### src/rtl/edram_arbiter.sv
`default_nettype none
// ============================================================================
// edram_arbiter : round-robin arbiter sharing one fixed-latency eDRAM port
//                 among NUM_IMA requesters, one access in flight at a time.
// Revision 1.0
// ============================================================================
module edram_arbiter #(
  parameter int NUM_IMA    = 4,
  parameter int ADDR_WIDTH = 20,
  parameter int DATA_WIDTH = 12,
  parameter int MEM_LAT    = 4
) (
  input  logic                          clk,
  input  logic                          rst,
  input  logic [NUM_IMA-1:0]            ima_ren_i,
  input  logic [NUM_IMA-1:0]            ima_wen_i,
  input  logic [NUM_IMA*ADDR_WIDTH-1:0] ima_addr_i,
  input  logic [NUM_IMA*DATA_WIDTH-1:0] ima_wdata_i,
  output logic [NUM_IMA-1:0]            ima_wait_o,
  output logic [DATA_WIDTH-1:0]         ima_rdata_o,
  output logic                          ram_ren_o,
  output logic                          ram_wen_o,
  output logic [ADDR_WIDTH-1:0]         ram_addr_o,
  output logic [DATA_WIDTH-1:0]         ram_wdata_o,
  input  logic [DATA_WIDTH-1:0]         ram_rdata_i,
  output logic                          busy_o,
  output logic [$clog2(NUM_IMA)-1:0]    grant_id_o
);

  localparam int c_GNT_W = $clog2(NUM_IMA);
  localparam int c_CNT_W = (MEM_LAT > 1) ? $clog2(MEM_LAT) : 1;

  typedef enum logic [0:0] {
    FREE = 1'b0,
    BUSY = 1'b1
  } state_t;

  state_t                state_q, state_d;
  logic [c_CNT_W-1:0]    cnt_q, cnt_d;
  logic                  done_q, done_d;
  logic [c_GNT_W-1:0]    last_grant_q, last_grant_d;
  logic [c_GNT_W-1:0]    grant_id_q, grant_id_d;
  logic                  wr_q, wr_d;
  logic [ADDR_WIDTH-1:0] addr_q, addr_d;
  logic [DATA_WIDTH-1:0] wdata_q, wdata_d;
  logic [DATA_WIDTH-1:0] rdata_q, rdata_d;

  logic [NUM_IMA-1:0]    w_req;
  logic [NUM_IMA-1:0]    w_mreq;
  logic                  w_pick_vld;
  logic [c_GNT_W-1:0]    w_pick;
  int                    w_idx;

  assign w_req = ima_ren_i | ima_wen_i;

  for (genvar i = 0; i < NUM_IMA; i++) begin : g_wait
    assign ima_wait_o[i] = w_req[i] & ~(done_q & (grant_id_q == c_GNT_W'(i)));
  end

  // The stall vector is exactly the request vector with the just-completed
  // port masked, so it doubles as the arbitration input.
  assign w_mreq = ima_wait_o;

  always_comb begin
    w_pick_vld = 1'b0;
    w_pick     = '0;
    w_idx      = 0;
    for (int k = 1; k <= NUM_IMA; k++) begin
      w_idx = (int'(last_grant_q) + k) % NUM_IMA;
      if (!w_pick_vld && w_mreq[c_GNT_W'(w_idx)]) begin
        w_pick_vld = 1'b1;
        w_pick     = c_GNT_W'(w_idx);
      end
    end
  end

  always_comb begin
    state_d      = state_q;
    cnt_d        = cnt_q;
    done_d       = 1'b0;
    last_grant_d = last_grant_q;
    grant_id_d   = grant_id_q;
    wr_d         = wr_q;
    addr_d       = addr_q;
    wdata_d      = wdata_q;
    rdata_d      = rdata_q;
    case (state_q)
      FREE: begin
        if (w_pick_vld) begin
          state_d      = BUSY;
          grant_id_d   = w_pick;
          last_grant_d = w_pick;
          wr_d         = ima_wen_i[w_pick];
          addr_d       = ima_addr_i[w_pick*ADDR_WIDTH +: ADDR_WIDTH];
          wdata_d      = ima_wdata_i[w_pick*DATA_WIDTH +: DATA_WIDTH];
          cnt_d        = c_CNT_W'(MEM_LAT - 1);
        end
      end
      BUSY: begin
        if (cnt_q == '0) begin
          state_d = FREE;
          done_d  = 1'b1;
          if (!wr_q) begin
            rdata_d = ram_rdata_i;
          end
        end else begin
          cnt_d = cnt_q - c_CNT_W'(1);
        end
      end
      default: state_d = FREE;
    endcase
  end

  always_ff @(posedge clk) begin
    if (rst) begin
      state_q      <= FREE;
      cnt_q        <= '0;
      done_q       <= 1'b0;
      last_grant_q <= c_GNT_W'(NUM_IMA - 1);
      grant_id_q   <= '0;
      wr_q         <= 1'b0;
      addr_q       <= '0;
      wdata_q      <= '0;
      rdata_q      <= '0;
    end else begin
      state_q      <= state_d;
      cnt_q        <= cnt_d;
      done_q       <= done_d;
      last_grant_q <= last_grant_d;
      grant_id_q   <= grant_id_d;
      wr_q         <= wr_d;
      addr_q       <= addr_d;
      wdata_q      <= wdata_d;
      rdata_q      <= rdata_d;
    end
  end

  assign busy_o      = (state_q == BUSY);
  assign ram_ren_o   = busy_o & ~wr_q;
  assign ram_wen_o   = busy_o & wr_q;
  assign ram_addr_o  = addr_q;
  assign ram_wdata_o = wdata_q;
  assign ima_rdata_o = rdata_q;
  assign grant_id_o  = grant_id_q;

endmodule
`default_nettype wire

### config.mk
export PLATFORM = ihp-sg13g2
export DESIGN_NAME = edram_arbiter
export DESIGN_NICKNAME = d
export VERILOG_FILES = /design/src/rtl/edram_arbiter.sv
export SDC_FILE = /design/constraint.sdc
export NUM_CORES = 1
export LEC_CHECK = 0
export BUFFER_PORTS_ARGS = -buffer_cell sg13g2_buf_2
export CELL_PAD_IN_SITES_DETAIL_PLACEMENT = 1
export CELL_PAD_IN_SITES_GLOBAL_PLACEMENT = 1
export CORE_MARGIN = 24
export CORE_UTILIZATION = 36
export DETAILED_ROUTE_END_ITERATION = 7
export GPL_TIMING_DRIVEN = 0
export PLACE_DENSITY = 0.87
export SYNTH_ARGS = -nofsm -noshare
export SYNTH_HDL_FRONTEND = slang
export SYNTH_SLANG_ARGS = --single-unit
### constraint.sdc
create_clock -name clk -period 1.8 [get_ports clk]
set_clock_uncertainty 0.15 [all_clocks]
set_input_delay 0 -clock clk [delete_from_list [all_inputs] [get_ports clk]]
set_output_delay 0 -clock clk [all_outputs]
set_load 0.05 [all_outputs]
# == Word level (Yosys, flattened, before mapping) ==
# Index checks and enable logic that the tools add are counted.
# op_classes
add_sub_neg,5
multipliers,2
div_mod_pow,0
magnitude_cmp,5
eq_ne,5
shifts,2
mux,29
n_bitwise,17
n_reduce_logical,12
# ops
op,count
80-bit by 8-bit indexed part select with 20-bit output,1
48-bit by 7-bit indexed part select with 12-bit output,1
2-bit by 4-bit < comparator with 1-bit output (second input constant),4
1-bit two-way mux,16
2-bit two-way mux,6
1-bit AND,10
1-bit binary-select mux with 2-bit select,5
1-bit inverter,6
2-bit by 3-bit multiplier with 5-bit output (second input constant),1
2-bit by 1-bit adder with 2-bit output (second input constant),2
2-bit adder (second input constant),2
2-bit equality test (second input constant),2
2-bit zero test,2
2-bit by 2-bit multiplier with 4-bit output (second input constant),1
2-bit inequality test (second input constant),2
4-bit OR,1
2-bit one-hot mux with 2 select lines,1
2-bit AND reduction,2
1-bit logical AND,3
1-bit zero test,3
2-bit by 3-bit < comparator with 1-bit output (second input constant),1
3-bit AND reduction,1
2-bit by 1-bit equality test with 1-bit output (second input constant),1
1-bit one-hot mux with 2 select lines,1
other kinds (2),2
# totals
register_bits,53
latchBits,0
ramBits,0
mem_bits_ro,0
n_memories,0

# == Longest topological paths before layout ==
# Gate-level depths: netlist (run 1).
# logic_depth
word_depth,19
depth_mapped,11
ltp_nobuf,8

# == Worst setup path before layout (run 1) ==
# No wires, ideal clock.
# synth_path
kind,register to register
from,reg grant_id_q[1] (netlist: grant_id_o[1])
to,reg addr_q[11] (netlist: ram_addr_o[11])
setup_ns,0.120
arrival_ns,1.587
t_required_ns,1.530
setup_slack_ns,-0.057
stages_incl_launch_ff,11
path_buffers,3
synth_period_minus_slack_ns,1.857
cell_sequence,dfrbpq_1 > nand3b_1 > and2_1 > buf_1 > a22oi_1 > o21ai_1 > buf_1 > buf_2 > mux2_1 > nor2_1 > nor3_1
# synth_between
elab_chain_len,19
word_cells_on_any_way,45
# synth_rtl
element,line,source
from (decl),42,"logic [c_GNT_W-1:0] grant_id_q, grant_id_d;"
from (signal assigned),130,grant_id_q <= grant_id_d;
2-bit by 1-bit equality test with 1-bit output (*),57,assign ima_wait_o[i] = w_req[i] & ~(done_q & (grant_id_q == c_GNT_W'(i)));
1-bit AND (*),57,
1-bit inverter (*),57,
1-bit AND (*),57,
net ima_wait_o[1],19,"output logic [NUM_IMA-1:0] ima_wait_o,"
1-bit binary-select mux with 2-bit select,70,if (!w_pick_vld && w_mreq[c_GNT_W'(w_idx)]) begin
1-bit two-way mux (not written as such) (2 in a row),70,
1-bit two-way mux,70,
[3 not listed],--,
1-bit zero test,70,
1-bit logical AND,70,
1-bit two-way mux,70,
1-bit zero test,70,
1-bit logical AND,70,
2-bit two-way mux,70,
2-bit by 3-bit multiplier with 5-bit output,94,addr_d = ima_addr_i[w_pick*ADDR_WIDTH +: ADDR_WIDTH];
80-bit by 8-bit indexed part select with 20-bit output,94,
to (signal assigned),132,addr_q <= addr_d;
to (decl),44,"logic [ADDR_WIDTH-1:0] addr_q, addr_d;"
# The timed path passes the listed nets; every way through them passes the cells marked *. The select of a mux whose other input is x is not followed.
# A chain may end at the register's enable or synchronous reset.

# == Final worst setup path (run 1) ==
# layout_path
from,reg grant_id_q[1] (netlist: grant_id_o[1])
to,reg addr_q[7] (netlist: ram_addr_o[7])
# layout_between
elab_chain_len,19
word_cells_on_any_way,45
# layout_rtl
element,line
2-bit by 1-bit equality test with 1-bit output (tied with other cells),57
1-bit AND,57
1-bit inverter,57
1-bit AND,57
1-bit binary-select mux with 2-bit select,70
1-bit two-way mux (not written as such) (2 in a row),70
1-bit two-way mux,70
1-bit zero test,70
[2 not listed],--
1-bit zero test,70
1-bit logical AND,70
1-bit two-way mux,70
1-bit zero test,70
1-bit logical AND,70
2-bit two-way mux,70
2-bit by 3-bit multiplier with 5-bit output,94
80-bit by 8-bit indexed part select with 20-bit output,94
# Several ways; a longest one is shown, not always the timed one. The select of a mux whose other input is x is not followed.

==> flow_summary.html, run 1 <==
<table>
<tr><th>Metric</th><th>Value</th></tr>
<tr><th colspan="2">Outcome</th></tr>
<tr><td>Status</td><td>finished with violations</td></tr>
<tr><td>Failing checks</td><td>setup timing</td></tr>
<tr><th colspan="2">Synth</th></tr>
<tr><td>Share of Yosys cell area claimed by the top area cell type</td><td>40.0%</td></tr>
<tr><td>Post-synthesis sequential element count</td><td>53</td></tr>
<tr><td>Distinct cell type count after synthesis</td><td>26</td></tr>
<tr><td>Proportion of synthesized chip area in sequential cells</td><td>40.0%</td></tr>
<tr><td>Cell type with the highest aggregate area in the netlist</td><td>dfrbpq_1</td></tr>
<tr><td>Area of the mapped netlist</td><td>0.00649 mm^2</td></tr>
<tr><td>Synth warn</td><td>1</td></tr>
<tr><td>Avg Inst Size Synth</td><td>14.8 um^2</td></tr>
<tr><td>Cell count after synthesis</td><td>440</td></tr>
<tr><td>Main area contributors after synthesis</td><td>dfrbpq_1, a221oi_1, nand3_1</td></tr>
<tr><th colspan="2">Setup path</th></tr>
<tr><td>Cell-by-cell listing of the critical path</td><td>buf_8 &gt; inv_1 &gt; a21o_1 &gt; inv_2 &gt; o21ai_1 &gt; nand2_1 &gt; buf_4 &gt; buf_8 &gt; buf_8 &gt; buf_4 &gt; a221oi_1 &gt; nand2b_1 &gt; nand3_1</td></tr>
<tr><td>Startpoint of the lowest-slack register-to-register path</td><td>grant_id_o[1]</td></tr>
<tr><td>Biggest cell delay along the critical path</td><td>0.25 ns</td></tr>
<tr><td>Standard cell with the maximum stage delay on the critical path</td><td>a221oi_1</td></tr>
<tr><td>Setup slack on the worst flop-to-flop path</td><td>-0.33 ns</td></tr>
<tr><td>Critical Path Sink Type</td><td>flop</td></tr>
<tr><td>WP data arrival</td><td>2.10 ns</td></tr>
<tr><td>Buffers and inverters on the worst path</td><td>7</td></tr>
<tr><td>Reg2Reg Capture Point</td><td>ram_addr_o[7]</td></tr>
<tr><td>FF-to-FF path depth</td><td>13</td></tr>
<tr><td>Data required time at the worst endpoint</td><td>1.77 ns</td></tr>
<tr><td>Category of the worst setup path launch point</td><td>flop</td></tr>
<tr><td>Worst-path maximum fanout</td><td>8</td></tr>
<tr><td>Worst setup path class</td><td>flop to flop</td></tr>
<tr><td>Kind of cell adding the most delay to the critical path</td><td>compound AO/OA/AOI/OAI gates</td></tr>
<tr><td>Crit-path most repeated cell</td><td>buf_8</td></tr>
<tr><th colspan="2">Detailed routing</th></tr>
<tr><td>Average via count per standard cell</td><td>6.83</td></tr>
<tr><td>WL per Instance</td><td>45.9 um</td></tr>
<tr><td>Metal3 WL</td><td>14800 um</td></tr>
<tr><td>Routed Metal4 length</td><td>6810 um</td></tr>
<tr><td>Remaining design rule violation count</td><td>0</td></tr>
<tr><td>Pre-antenna DRT Iters</td><td>5</td></tr>
<tr><td>Number of DRC violations after detailed-routing iteration 0</td><td>782</td></tr>
<tr><td>Via Count</td><td>6350</td></tr>
<tr><td>Detailed-routing wirelength on Metal2</td><td>21000 um</td></tr>
<tr><td>Final routed wirelength across all metal layers</td><td>42700 um</td></tr>
<tr><td>Post-route ant nets</td><td>0</td></tr>
<tr><th colspan="2">Floorplanning</th></tr>
<tr><td>Number of tap instances</td><td>0</td></tr>
<tr><td>Height of the die</td><td>182 um</td></tr>
<tr><td>Horiz. Die Dim</td><td>182 um</td></tr>
<tr><td>Count of boundary I/O pins</td><td>203</td></tr>
<tr><td>Initial standard-cell utilization of the core</td><td>37.7%</td></tr>
<tr><td>Total die area</td><td>0.0332 mm^2</td></tr>
<tr><td>Row count</td><td>34</td></tr>
<tr><td>Placeable Area</td><td>0.0172 mm^2</td></tr>
<tr><th colspan="2">STA</th></tr>
<tr><td>Count of final setup violators</td><td>40</td></tr>
<tr><td>Setup repair after global routing missed its margin</td><td>true</td></tr>
<tr><td>Endpoints failing hold</td><td>0</td></tr>
<tr><td>Clock period minus worst slack</td><td>2.13 ns</td></tr>
<tr><td>Measured slew at the worst slew-check pin</td><td>0.238 ns</td></tr>
<tr><td>Ratio of final minimum period to clock period</td><td>118%</td></tr>
<tr><td>Number of max-slew violations in the final report</td><td>0</td></tr>
<tr><td>Setup TNS Final</td><td>-7.16 ns</td></tr>
<tr><td>Maximum clock frequency</td><td>0.470 GHz</td></tr>
<tr><td>PnR worst setup slack</td><td>-0.328 ns</td></tr>
<tr><td>Pins over their fanout limit</td><td>0</td></tr>
<tr><td>Slew Limit Headroom</td><td>90.5%</td></tr>
<tr><th colspan="2">Finish</th></tr>
<tr><td>Share of post-route cells with drive strength above 1</td><td>33.8%</td></tr>
<tr><td>Area taken by flip-flops and latches</td><td>0.00260 mm^2</td></tr>
<tr><td>Area added between synthesis and finish</td><td>97.3%</td></tr>
<tr><td>Area of combinational cells with multiple inputs</td><td>0.00362 mm^2</td></tr>
<tr><td>Filler cell count in the final layout</td><td>1106</td></tr>
<tr><td>Final Core Density</td><td>74.4%</td></tr>
<tr><td>Layout Nets</td><td>1072</td></tr>
<tr><th colspan="2">Place</th></tr>
<tr><td>Buffers on Ports</td><td>202</td></tr>
<tr><td>HPWL Detailed</td><td>20300 um</td></tr>
<tr><td>GPL Wtd Cong</td><td>0.616</td></tr>
<tr><td>Worst-case setup slack after placement</td><td>-0.388 ns</td></tr>
<tr><th colspan="2">Power and ir drop</th></tr>
<tr><td>Power Dens Cells</td><td>364 mW/mm^2</td></tr>
<tr><td>Post-layout total power</td><td>4.66 mW</td></tr>
<tr><td>Leakage dissipation</td><td>291 nW</td></tr>
<tr><td>Peak supply drop</td><td>6770 uV</td></tr>
<tr><th colspan="2">GRT</th></tr>
<tr><td>Via count of the first global-routing pass</td><td>5693</td></tr>
<tr><td>Pin count of the biggest net entering global routing</td><td>9</td></tr>
<tr><td>GRT Util Overall</td><td>13.9%</td></tr>
<tr><td>Global-route wire length before repair</td><td>49900 um</td></tr>
<tr><td>Grt ovf</td><td>0</td></tr>
<tr><td>Antenna violations before repair</td><td>2</td></tr>
<tr><th colspan="2">Worst hold path</th></tr>
<tr><td>Worst Hold Depth</td><td>2</td></tr>
<tr><td>End point of the worst hold path</td><td>ima_rdata_o[9]</td></tr>
<tr><td>Startpoint of the worst hold path</td><td>ima_rdata_o[9]</td></tr>
<tr><td>Worst min-delay path category</td><td>flop to flop</td></tr>
<tr><th colspan="2">Flow run</th></tr>
<tr><td>Maximum capacitance violations</td><td>0</td></tr>
<tr><th colspan="2">Clocking</th></tr>
<tr><td>H-Tree Depth</td><td>3</td></tr>
<tr><td>Clock transition time at the flip-flop clock pins of the worst setup and hold paths</td><td>0.06 ns</td></tr>
<tr><td>Clock Latency Late Sink</td><td>0.26 ns</td></tr>
<tr><td>Clock tree from TritonCTS</td><td>done</td></tr>
<tr><td>Library cell used as clock root buffer</td><td>buf_4</td></tr>
<tr><td>CTS buffer count</td><td>9</td></tr>
<tr><td>Number of clock sinks</td><td>53</td></tr>
<tr><td>Clock Path Buffers</td><td>2</td></tr>
</table>
[tightest hold or removal path, cell delays in order, from the launching register on]
cell and delay (ns):
dfrbpq_1 0.19, nand2_1 0.04, a21oi_1 0.05
[flip-flops by register name (all words and copies together) (netlist names)]
register and cells:
ima_rdata_o 12, ram_wdata_o 12, cnt_q 2, grant_id_o 2, wr_q 1, busy_o 1
ram_addr_o 20, last_grant_q 2, done_q 1
[synthesized netlist by cell type]
library cell	count
and2_1	4
and3_1	5
nor3_1	10
a221oi_1	47
or2_1	4
a22oi_1	2
tiehi	1
o21ai_1	19
inv_1	6
nand2_1	29
nor3_2	1
dfrbpq_1	53
nand3_1	48
nand3b_1	4
or3_1	1
nor2_1	29
buf_1	17
a21oi_1	18
mux2_1	20
nand2b_1	47
nor2b_1	47
buf_4	5
and4_1	1
buf_8	1
a21o_1	3
buf_2	18
[metal layers]
layer   vias to the layer above  part of all wire (%)  GRT usage, %
Metal1                     2541                     -             -
Metal4                        2                    16          2.96
Metal3                      645                    35          18.0
Metal2                     3162                    49          37.1
Metal5                        -                 0.026             0
[worst max path at each step]
| stage | start | cells past startpoint | slack [ns] | end |
|---|---|---|---|---|
| 6_report | grant_id_o[1] | 13 | -0.33 | ram_addr_o[7] |
| 3_5_place_dp | grant_id_o[1] | 13 | -0.39 | ram_addr_o[1] |
| 3_3_place_gp | grant_id_o[1] | 10 | 0.1 | wr_q |
| 2_1_floorplan | grant_id_o[1] | 10 | 0.05 | ram_addr_o[11] |
| 4_1_cts | grant_id_o[1] | 12 | 0.002 | ram_addr_o[16] |
| 5_1_grt | grant_id_o[1] | 13 | -0.36 | ram_addr_o[7] |
[power by group]
| part | total (mW) | internal (mW) | switching [mW] |
|---|---|---|---|
| Clock | 0.574 | 0.217 | 0.358 |
| Combinational | 2.20 | 1.10 | 1.10 |
| Sequential | 1.89 | 1.80 | 0.0876 |
[cells by family after synthesis]
logic type	count (synthesis)	synth area share, %
AO/OA/AOI/OAI	89	16.6
buffers and inverters	47	6.40
flip-flops	53	40.0
AND/OR/NAND/NOR	230	31.3
multiplexers	20	5.59
other	1	0.112
[repair_timing]
action / in CTS / in global routing
setup endpoints to repair: 35 / 39
resized for setup: 37 / 113
hold buffers: 148 / 0
pin swaps: 10 / 37
endpoints found under the hold margin: 45 / 0
setup buffers: 10 / 28
[cells in the final DEF, fill, tap and decap left out, types with 2 or more instances in the layout]
| cell type | Yosys | layout |
|---|---|---|
| nand2_1 | 29 | 28 |
| nor2_2 | 0 | 14 |
| nand3b_1 | 4 | 4 |
| and2_2 | 0 | 2 |
| nand2b_1 | 47 | 46 |
| dlygate4sd3_1 | 0 | 148 |
| dfrbpq_2 | 0 | 3 |
| buf_8 | 1 | 24 |
| inv_1 | 6 | 8 |
| or2_1 | 4 | 4 |
| and3_2 | 0 | 2 |
| buf_1 | 17 | 49 |
| nor2_1 | 29 | 15 |
| tiehi | 1 | 53 |
| and2_1 | 4 | 2 |
| o21ai_1 | 19 | 19 |
| antennanp | 0 | 3 |
| a21o_1 | 3 | 3 |
| buf_4 | 5 | 21 |
| nor2b_1 | 47 | 46 |
| a21oi_1 | 18 | 17 |
| a221oi_1 | 47 | 47 |
| nand3_1 | 48 | 48 |
| buf_2 | 18 | 220 |
| buf_16 | 0 | 11 |
| dfrbpq_1 | 53 | 50 |
| mux2_1 | 20 | 20 |
| nor3_2 | 1 | 11 |
| a22oi_1 | 2 | 2 |
| and3_1 | 5 | 3 |
[area by class of cell]
class / instances / area share, %
Antenna cell: 3 / 0.127
Inverter: 6 / 0.269
Clock buffer: 13 / 1.25
Timing Repair Buffer: 423 / 42.1
Buffer: 37 / 4.60
Tie cell: 53 / 3.00
Multi-Input combinational cell: 339 / 28.2
Sequential cell: 53 / 20.3
Clock inverter: 3 / 0.127
[per-stage QoR]
step           instances  area (um^2)  hold WS (ns)
6_report             930        12800         0.157
5_1_grt              929        12800         0.161
4_1_cts              902        11700         0.146
3_5_place_dp         729         8960        0.0294
3_3_place_gp         694         8700        0.0230
2_1_floorplan        492         6870       -0.0442
Note: power is estimated with default switching activity, not from simulation.
==> run 2: changes to the inputs <==
ABC_AREA = 1   (was not set)
CORE_MARGIN = 18   (was 24)
==> run 2 against run 1 <==
Compared with the run above: the run still ends with setup timing unresolved; flip-flop and latch count is the same; synthesized cell count grew 32%; final area grew 3.8%; area after synthesis grew 11%; routed wire length shrank 19%; combinational power grew 130%; largest cell class unchanged; sequential power grew 12%; sequential share of layout area shrank 0.74 points.
==> flow_summary.html, run 2 <==
<table>
<tr><th>Metric</th><th>Value</th></tr>
<tr><th colspan="2">Outcome</th></tr>
<tr><td>Status</td><td>finished with violations (unchanged)</td></tr>
<tr><td>Failing checks</td><td>setup timing (unchanged)</td></tr>
<tr><th colspan="2">Detailed routing</th></tr>
<tr><td>Pre-antenna DRT Iters</td><td>5 (unchanged)</td></tr>
<tr><td>Final routed wirelength across all metal layers</td><td>34700 um (was 42700 um)</td></tr>
<tr><td>Remaining design rule violation count</td><td>0 (unchanged)</td></tr>
<tr><td>Post-route ant nets</td><td>0 (unchanged)</td></tr>
<tr><td>Via Count</td><td>5872 (was 6350)</td></tr>
<tr><td>Number of DRC violations after detailed-routing iteration 0</td><td>460 (was 782)</td></tr>
<tr><td>Average via count per standard cell</td><td>5.80 (was 6.83)</td></tr>
<tr><td>WL per Instance</td><td>34.2 um (was 45.9 um)</td></tr>
<tr><th colspan="2">Finish</th></tr>
<tr><td>Share of post-route cells with drive strength above 1</td><td>43.0% (was 33.8%)</td></tr>
<tr><td>Number of diodes</td><td>0 (was 3)</td></tr>
<tr><td>Most common cell after layout, fill and taps aside</td><td>buf_2 (unchanged)</td></tr>
<tr><td>Post-route cell area</td><td>0.0133 mm^2 (was 0.0128 mm^2)</td></tr>
<tr><td>Max FFs per register</td><td>20 (unchanged)</td></tr>
<tr><td>Filler cell count in the final layout</td><td>1349 (was 1106)</td></tr>
<tr><td>Layout Nets</td><td>1162 (was 1072)</td></tr>
<tr><td>Commonest cells after routing, fill and taps aside</td><td>buf_2, nand2_1, nand3_1 (was buf_2, dlygate4sd3_1, tiehi)</td></tr>
<tr><td>Area of combinational cells with multiple inputs</td><td>0.00409 mm^2 (was 0.00362 mm^2)</td></tr>
<tr><td>Area added between synthesis and finish</td><td>83.7% (was 97.3%)</td></tr>
<tr><td>Area taken by flip-flops and latches</td><td>0.00260 mm^2 (unchanged)</td></tr>
<tr><td>Count of non-filler cells in the finished layout</td><td>1013 (was 930)</td></tr>
<tr><th colspan="2">Clocking</th></tr>
<tr><td>Clock Path Buffers</td><td>2 (unchanged)</td></tr>
<tr><td>CTS buffer count</td><td>9 (unchanged)</td></tr>
<tr><td>Clock transition time at the flip-flop clock pins of the worst setup and hold paths</td><td>0.04 ns (was 0.06 ns)</td></tr>
<tr><td>Library cell used as clock root buffer</td><td>buf_8 (was buf_4)</td></tr>
<tr><td>Clock Latency Late Sink</td><td>0.18 ns (was 0.26 ns)</td></tr>
<tr><td>Number of clock sinks</td><td>53 (unchanged)</td></tr>
<tr><td>Clock tree from TritonCTS</td><td>done (unchanged)</td></tr>
<tr><td>H-Tree Depth</td><td>3 (unchanged)</td></tr>
<tr><th colspan="2">Power and ir drop</th></tr>
<tr><td>Power Dens Cells</td><td>589 mW/mm^2 (was 364 mW/mm^2)</td></tr>
<tr><td>Cell-internal power</td><td>4.83 mW (was 3.12 mW)</td></tr>
<tr><td>Combinational share of power</td><td>64.0% (was 47.2%)</td></tr>
<tr><td>Share of total power in sequential cells</td><td>26.9% (was 40.5%)</td></tr>
<tr><td>Net load switching power</td><td>3.00 mW (was 1.54 mW)</td></tr>
<tr><td>Share of total power consumed by net switching</td><td>38.4% (was 33.1%)</td></tr>
<tr><td>Post-layout total power</td><td>7.83 mW (was 4.66 mW)</td></tr>
<tr><td>Leakage dissipation</td><td>421 nW (was 291 nW)</td></tr>
<tr><td>Clk pwr share</td><td>9.1% (was 12.3%)</td></tr>
<tr><td>Peak supply drop</td><td>12500 uV (was 6770 uV)</td></tr>
<tr><th colspan="2">Worst hold path</th></tr>
<tr><td>Worst Hold Depth</td><td>5 (was 2)</td></tr>
<tr><td>End point of the worst hold path</td><td>ram_addr_o[5] (was ima_rdata_o[9])</td></tr>
<tr><td>Worst min-delay path category</td><td>input port to flop (was flop to flop)</td></tr>
<tr><td>Startpoint of the worst hold path</td><td>ima_addr_i[5] (was ima_rdata_o[9])</td></tr>
<tr><th colspan="2">Floorplanning</th></tr>
<tr><td>Row count</td><td>37 (was 34)</td></tr>
<tr><td>Total die area</td><td>0.0316 mm^2 (was 0.0332 mm^2)</td></tr>
<tr><td>Placeable Area</td><td>0.0197 mm^2 (was 0.0172 mm^2)</td></tr>
<tr><td>Number of tap instances</td><td>0 (unchanged)</td></tr>
<tr><td>Count of boundary I/O pins</td><td>203 (unchanged)</td></tr>
<tr><td>Horiz. Die Dim</td><td>178 um (was 182 um)</td></tr>
<tr><td>Height of the die</td><td>178 um (was 182 um)</td></tr>
<tr><td>Initial standard-cell utilization of the core</td><td>36.7% (was 37.7%)</td></tr>
<tr><th colspan="2">Synth</th></tr>
<tr><td>Proportion of synthesized chip area in sequential cells</td><td>35.9% (was 40.0%)</td></tr>
<tr><td>Dominant register cell in the synthesized netlist</td><td>dfrbpq_1 (unchanged)</td></tr>
<tr><td>Main area contributors after synthesis</td><td>dfrbpq_1, nand2_1, nand3_1 (was dfrbpq_1, a221oi_1, nand3_1)</td></tr>
<tr><td>Share of Yosys cell area claimed by the top area cell type</td><td>35.9% (was 40.0%)</td></tr>
<tr><td>Synth warn</td><td>1 (unchanged)</td></tr>
<tr><td>Distinct cell type count after synthesis</td><td>25 (was 26)</td></tr>
<tr><td>Most numerous cell types in the synthesized netlist</td><td>nand2_1, nand3_1, o21ai_1, dfrbpq_1, inv_1 (was dfrbpq_1, nand3_1, a221oi_1, nand2b_1, nor2b_1)</td></tr>
<tr><td>Most instantiated library cell after synthesis</td><td>nand2_1 (was dfrbpq_1)</td></tr>
<tr><td>Avg Inst Size Synth</td><td>12.5 um^2 (was 14.8 um^2)</td></tr>
<tr><td>Cell count after synthesis</td><td>580 (was 440)</td></tr>
<tr><td>Post-synthesis sequential element count</td><td>53 (unchanged)</td></tr>
<tr><td>Cell type with the highest aggregate area in the netlist</td><td>dfrbpq_1 (unchanged)</td></tr>
<tr><td>Area of the mapped netlist</td><td>0.00723 mm^2 (was 0.00649 mm^2)</td></tr>
<tr><th colspan="2">Setup path</th></tr>
<tr><td>Worst-path maximum fanout</td><td>8 (unchanged)</td></tr>
<tr><td>Critical Path Sink Type</td><td>flop (unchanged)</td></tr>
<tr><td>Reg2Reg Capture Point</td><td>ram_addr_o[14] (was ram_addr_o[7])</td></tr>
<tr><td>Worst setup path class</td><td>flop to flop (unchanged)</td></tr>
<tr><td>Startpoint of the lowest-slack register-to-register path</td><td>grant_id_o[1] (unchanged)</td></tr>
<tr><td>Category of the worst setup path launch point</td><td>flop (unchanged)</td></tr>
<tr><td>Data required time at the worst endpoint</td><td>1.71 ns (was 1.77 ns)</td></tr>
<tr><td>Setup slack on the worst flop-to-flop path</td><td>-0.21 ns (was -0.33 ns)</td></tr>
<tr><td>FF-to-FF path depth</td><td>17 (was 13)</td></tr>
<tr><td>WP data arrival</td><td>1.92 ns (was 2.10 ns)</td></tr>
<tr><th colspan="2">STA</th></tr>
<tr><td>Clock period minus worst slack</td><td>2.01 ns (was 2.13 ns)</td></tr>
<tr><td>Slew Limit Headroom</td><td>90.4% (was 90.5%)</td></tr>
<tr><td>PnR worst setup slack</td><td>-0.213 ns (was -0.328 ns)</td></tr>
<tr><td>Maximum clock frequency</td><td>0.497 GHz (was 0.470 GHz)</td></tr>
<tr><td>Number of max-slew violations in the final report</td><td>0 (unchanged)</td></tr>
<tr><td>Pins over their fanout limit</td><td>0 (unchanged)</td></tr>
<tr><td>Count of final setup violators</td><td>35 (was 40)</td></tr>
<tr><td>Setup repair after global routing missed its margin</td><td>true (unchanged)</td></tr>
<tr><td>Setup TNS Final</td><td>-5.11 ns (was -7.16 ns)</td></tr>
<tr><td>Ratio of final minimum period to clock period</td><td>112% (was 118%)</td></tr>
<tr><td>Measured slew at the worst slew-check pin</td><td>0.242 ns (was 0.238 ns)</td></tr>
<tr><td>Endpoints failing hold</td><td>0 (unchanged)</td></tr>
<tr><th colspan="2">GRT</th></tr>
<tr><td>Grt ovf</td><td>0 (unchanged)</td></tr>
<tr><td>Pin count of the biggest net entering global routing</td><td>9 (unchanged)</td></tr>
<tr><td>Global-route wire length before repair</td><td>47100 um (was 49900 um)</td></tr>
<tr><td>Antenna violations before repair</td><td>0 (was 2)</td></tr>
<tr><td>GRT Util Overall</td><td>13.6% (was 13.9%)</td></tr>
<tr><td>Via count of the first global-routing pass</td><td>5846 (was 5693)</td></tr>
<tr><th colspan="2">Place</th></tr>
<tr><td>HPWL Detailed</td><td>20600 um (was 20300 um)</td></tr>
<tr><td>GPL Wtd Cong</td><td>0.574 (was 0.616)</td></tr>
<tr><td>Worst-case setup slack after placement</td><td>-0.798 ns (was -0.388 ns)</td></tr>
<tr><td>Placed inst area</td><td>0.00971 mm^2 (was 0.00896 mm^2)</td></tr>
<tr><td>Inst Count DP</td><td>871 (was 729)</td></tr>
<tr><td>Buffers on Ports</td><td>201 (was 202)</td></tr>
<tr><th colspan="2">Flow run</th></tr>
<tr><td>Maximum capacitance violations</td><td>0 (unchanged)</td></tr>
</table>
run 2: worst max path at each step:
stage,from,to,slack (ns),cells past startpoint
6_report,grant_id_o[1],ram_addr_o[14],-0.21,17
5_1_grt,grant_id_o[1],ram_wdata_o[6],-0.31,20
4_1_cts,grant_id_o[0],ram_addr_o[11],-0.10,19
3_5_place_dp,last_grant_q[0],ram_addr_o[11],-0.80,16
3_3_place_gp,grant_id_o[1],ram_addr_o[11],-0.008,14
2_1_floorplan,grant_id_o[0],ram_addr_o[11],0.04,16
run 2: timing repair:
action | CTS | global route
gates resized for setup | 174 | 68
pin swaps | 47 | 38
setup buffers | 39 | 14
endpoints found under the setup margin | 38 | 38
hold endpoints to repair | 38 | 0
hold buffers | 84 | 0
run 2: final cells by class:
class                           instances  area share (%)
Buffer                                 37            6.29
Clock buffer                            9            1.60
Inverter                               52            2.46
Tie cell                               53            2.89
Timing Repair Buffer                  374            36.3
Multi-Input combinational cell        432            30.8
Clock inverter                          3           0.123
Sequential cell                        53            19.6
run 2: worst max-delay path, cell delays in order, from the launching register on:
cell and delay, ns:
dfrbpq_2 0.22, buf_8 0.09, nand3_1 0.07, buf_4 0.10, nand3_1 0.06, nand2_2 0.07
nor2_2 0.09, nor2_2 0.06, nand2_1 0.04, nand3_1 0.18, buf_2 0.17, buf_16 0.10
buf_8 0.08, buf_8 0.08, nand3_1 0.05, nand3_1 0.16, nand2_1 0.07, a21oi_1 0.06
run 2: power groups by stage:
| stage | logic [mW] | clock network [mW] | registers [mW] |
|---|---|---|---|
| global placement | 2.80 | 0 | 2.09 |
| detailed placement | 3.05 | 0 | 2.10 |
| finish | 5.01 | 0.710 | 2.11 |
| global route | 5.26 | 0.763 | 2.12 |
| floorplan | 1.63 | 0 | 2.52 |
| CTS | 4.38 | 0.699 | 2.09 |
run 2: cells by family (layout without fill, tap and decap cells):
kind of cell	after synthesis	in the layout	synth area share (%)
flip-flops	53	53	35.9
XOR/XNOR	1	1	0.201
AND/OR/NAND/NOR	349	349	41.4
buffers and inverters	94	475	11.9
AO/OA/AOI/OAI	82	82	10.4
other	1	53	0.100
run 2: per-stage QoR:
step	hold WS [ns]	utilization, %
floorplan	-0.00903	-
finish	0.0178	67.3
global placement	0.0617	47.8
global route	0.00529	67.3
detailed placement	0.0628	49.2
CTS	0.000421	64.5
run 2: routing by layer:
layer / wire (um) / global-route usage (%) / share of wire [%]
Metal4: 2660 / 1.38 / 7.7
Metal2: 19300 / 37.9 / 56
Metal5: 29 / 0 / 0.084
Metal3: 12700 / 17.8 / 37
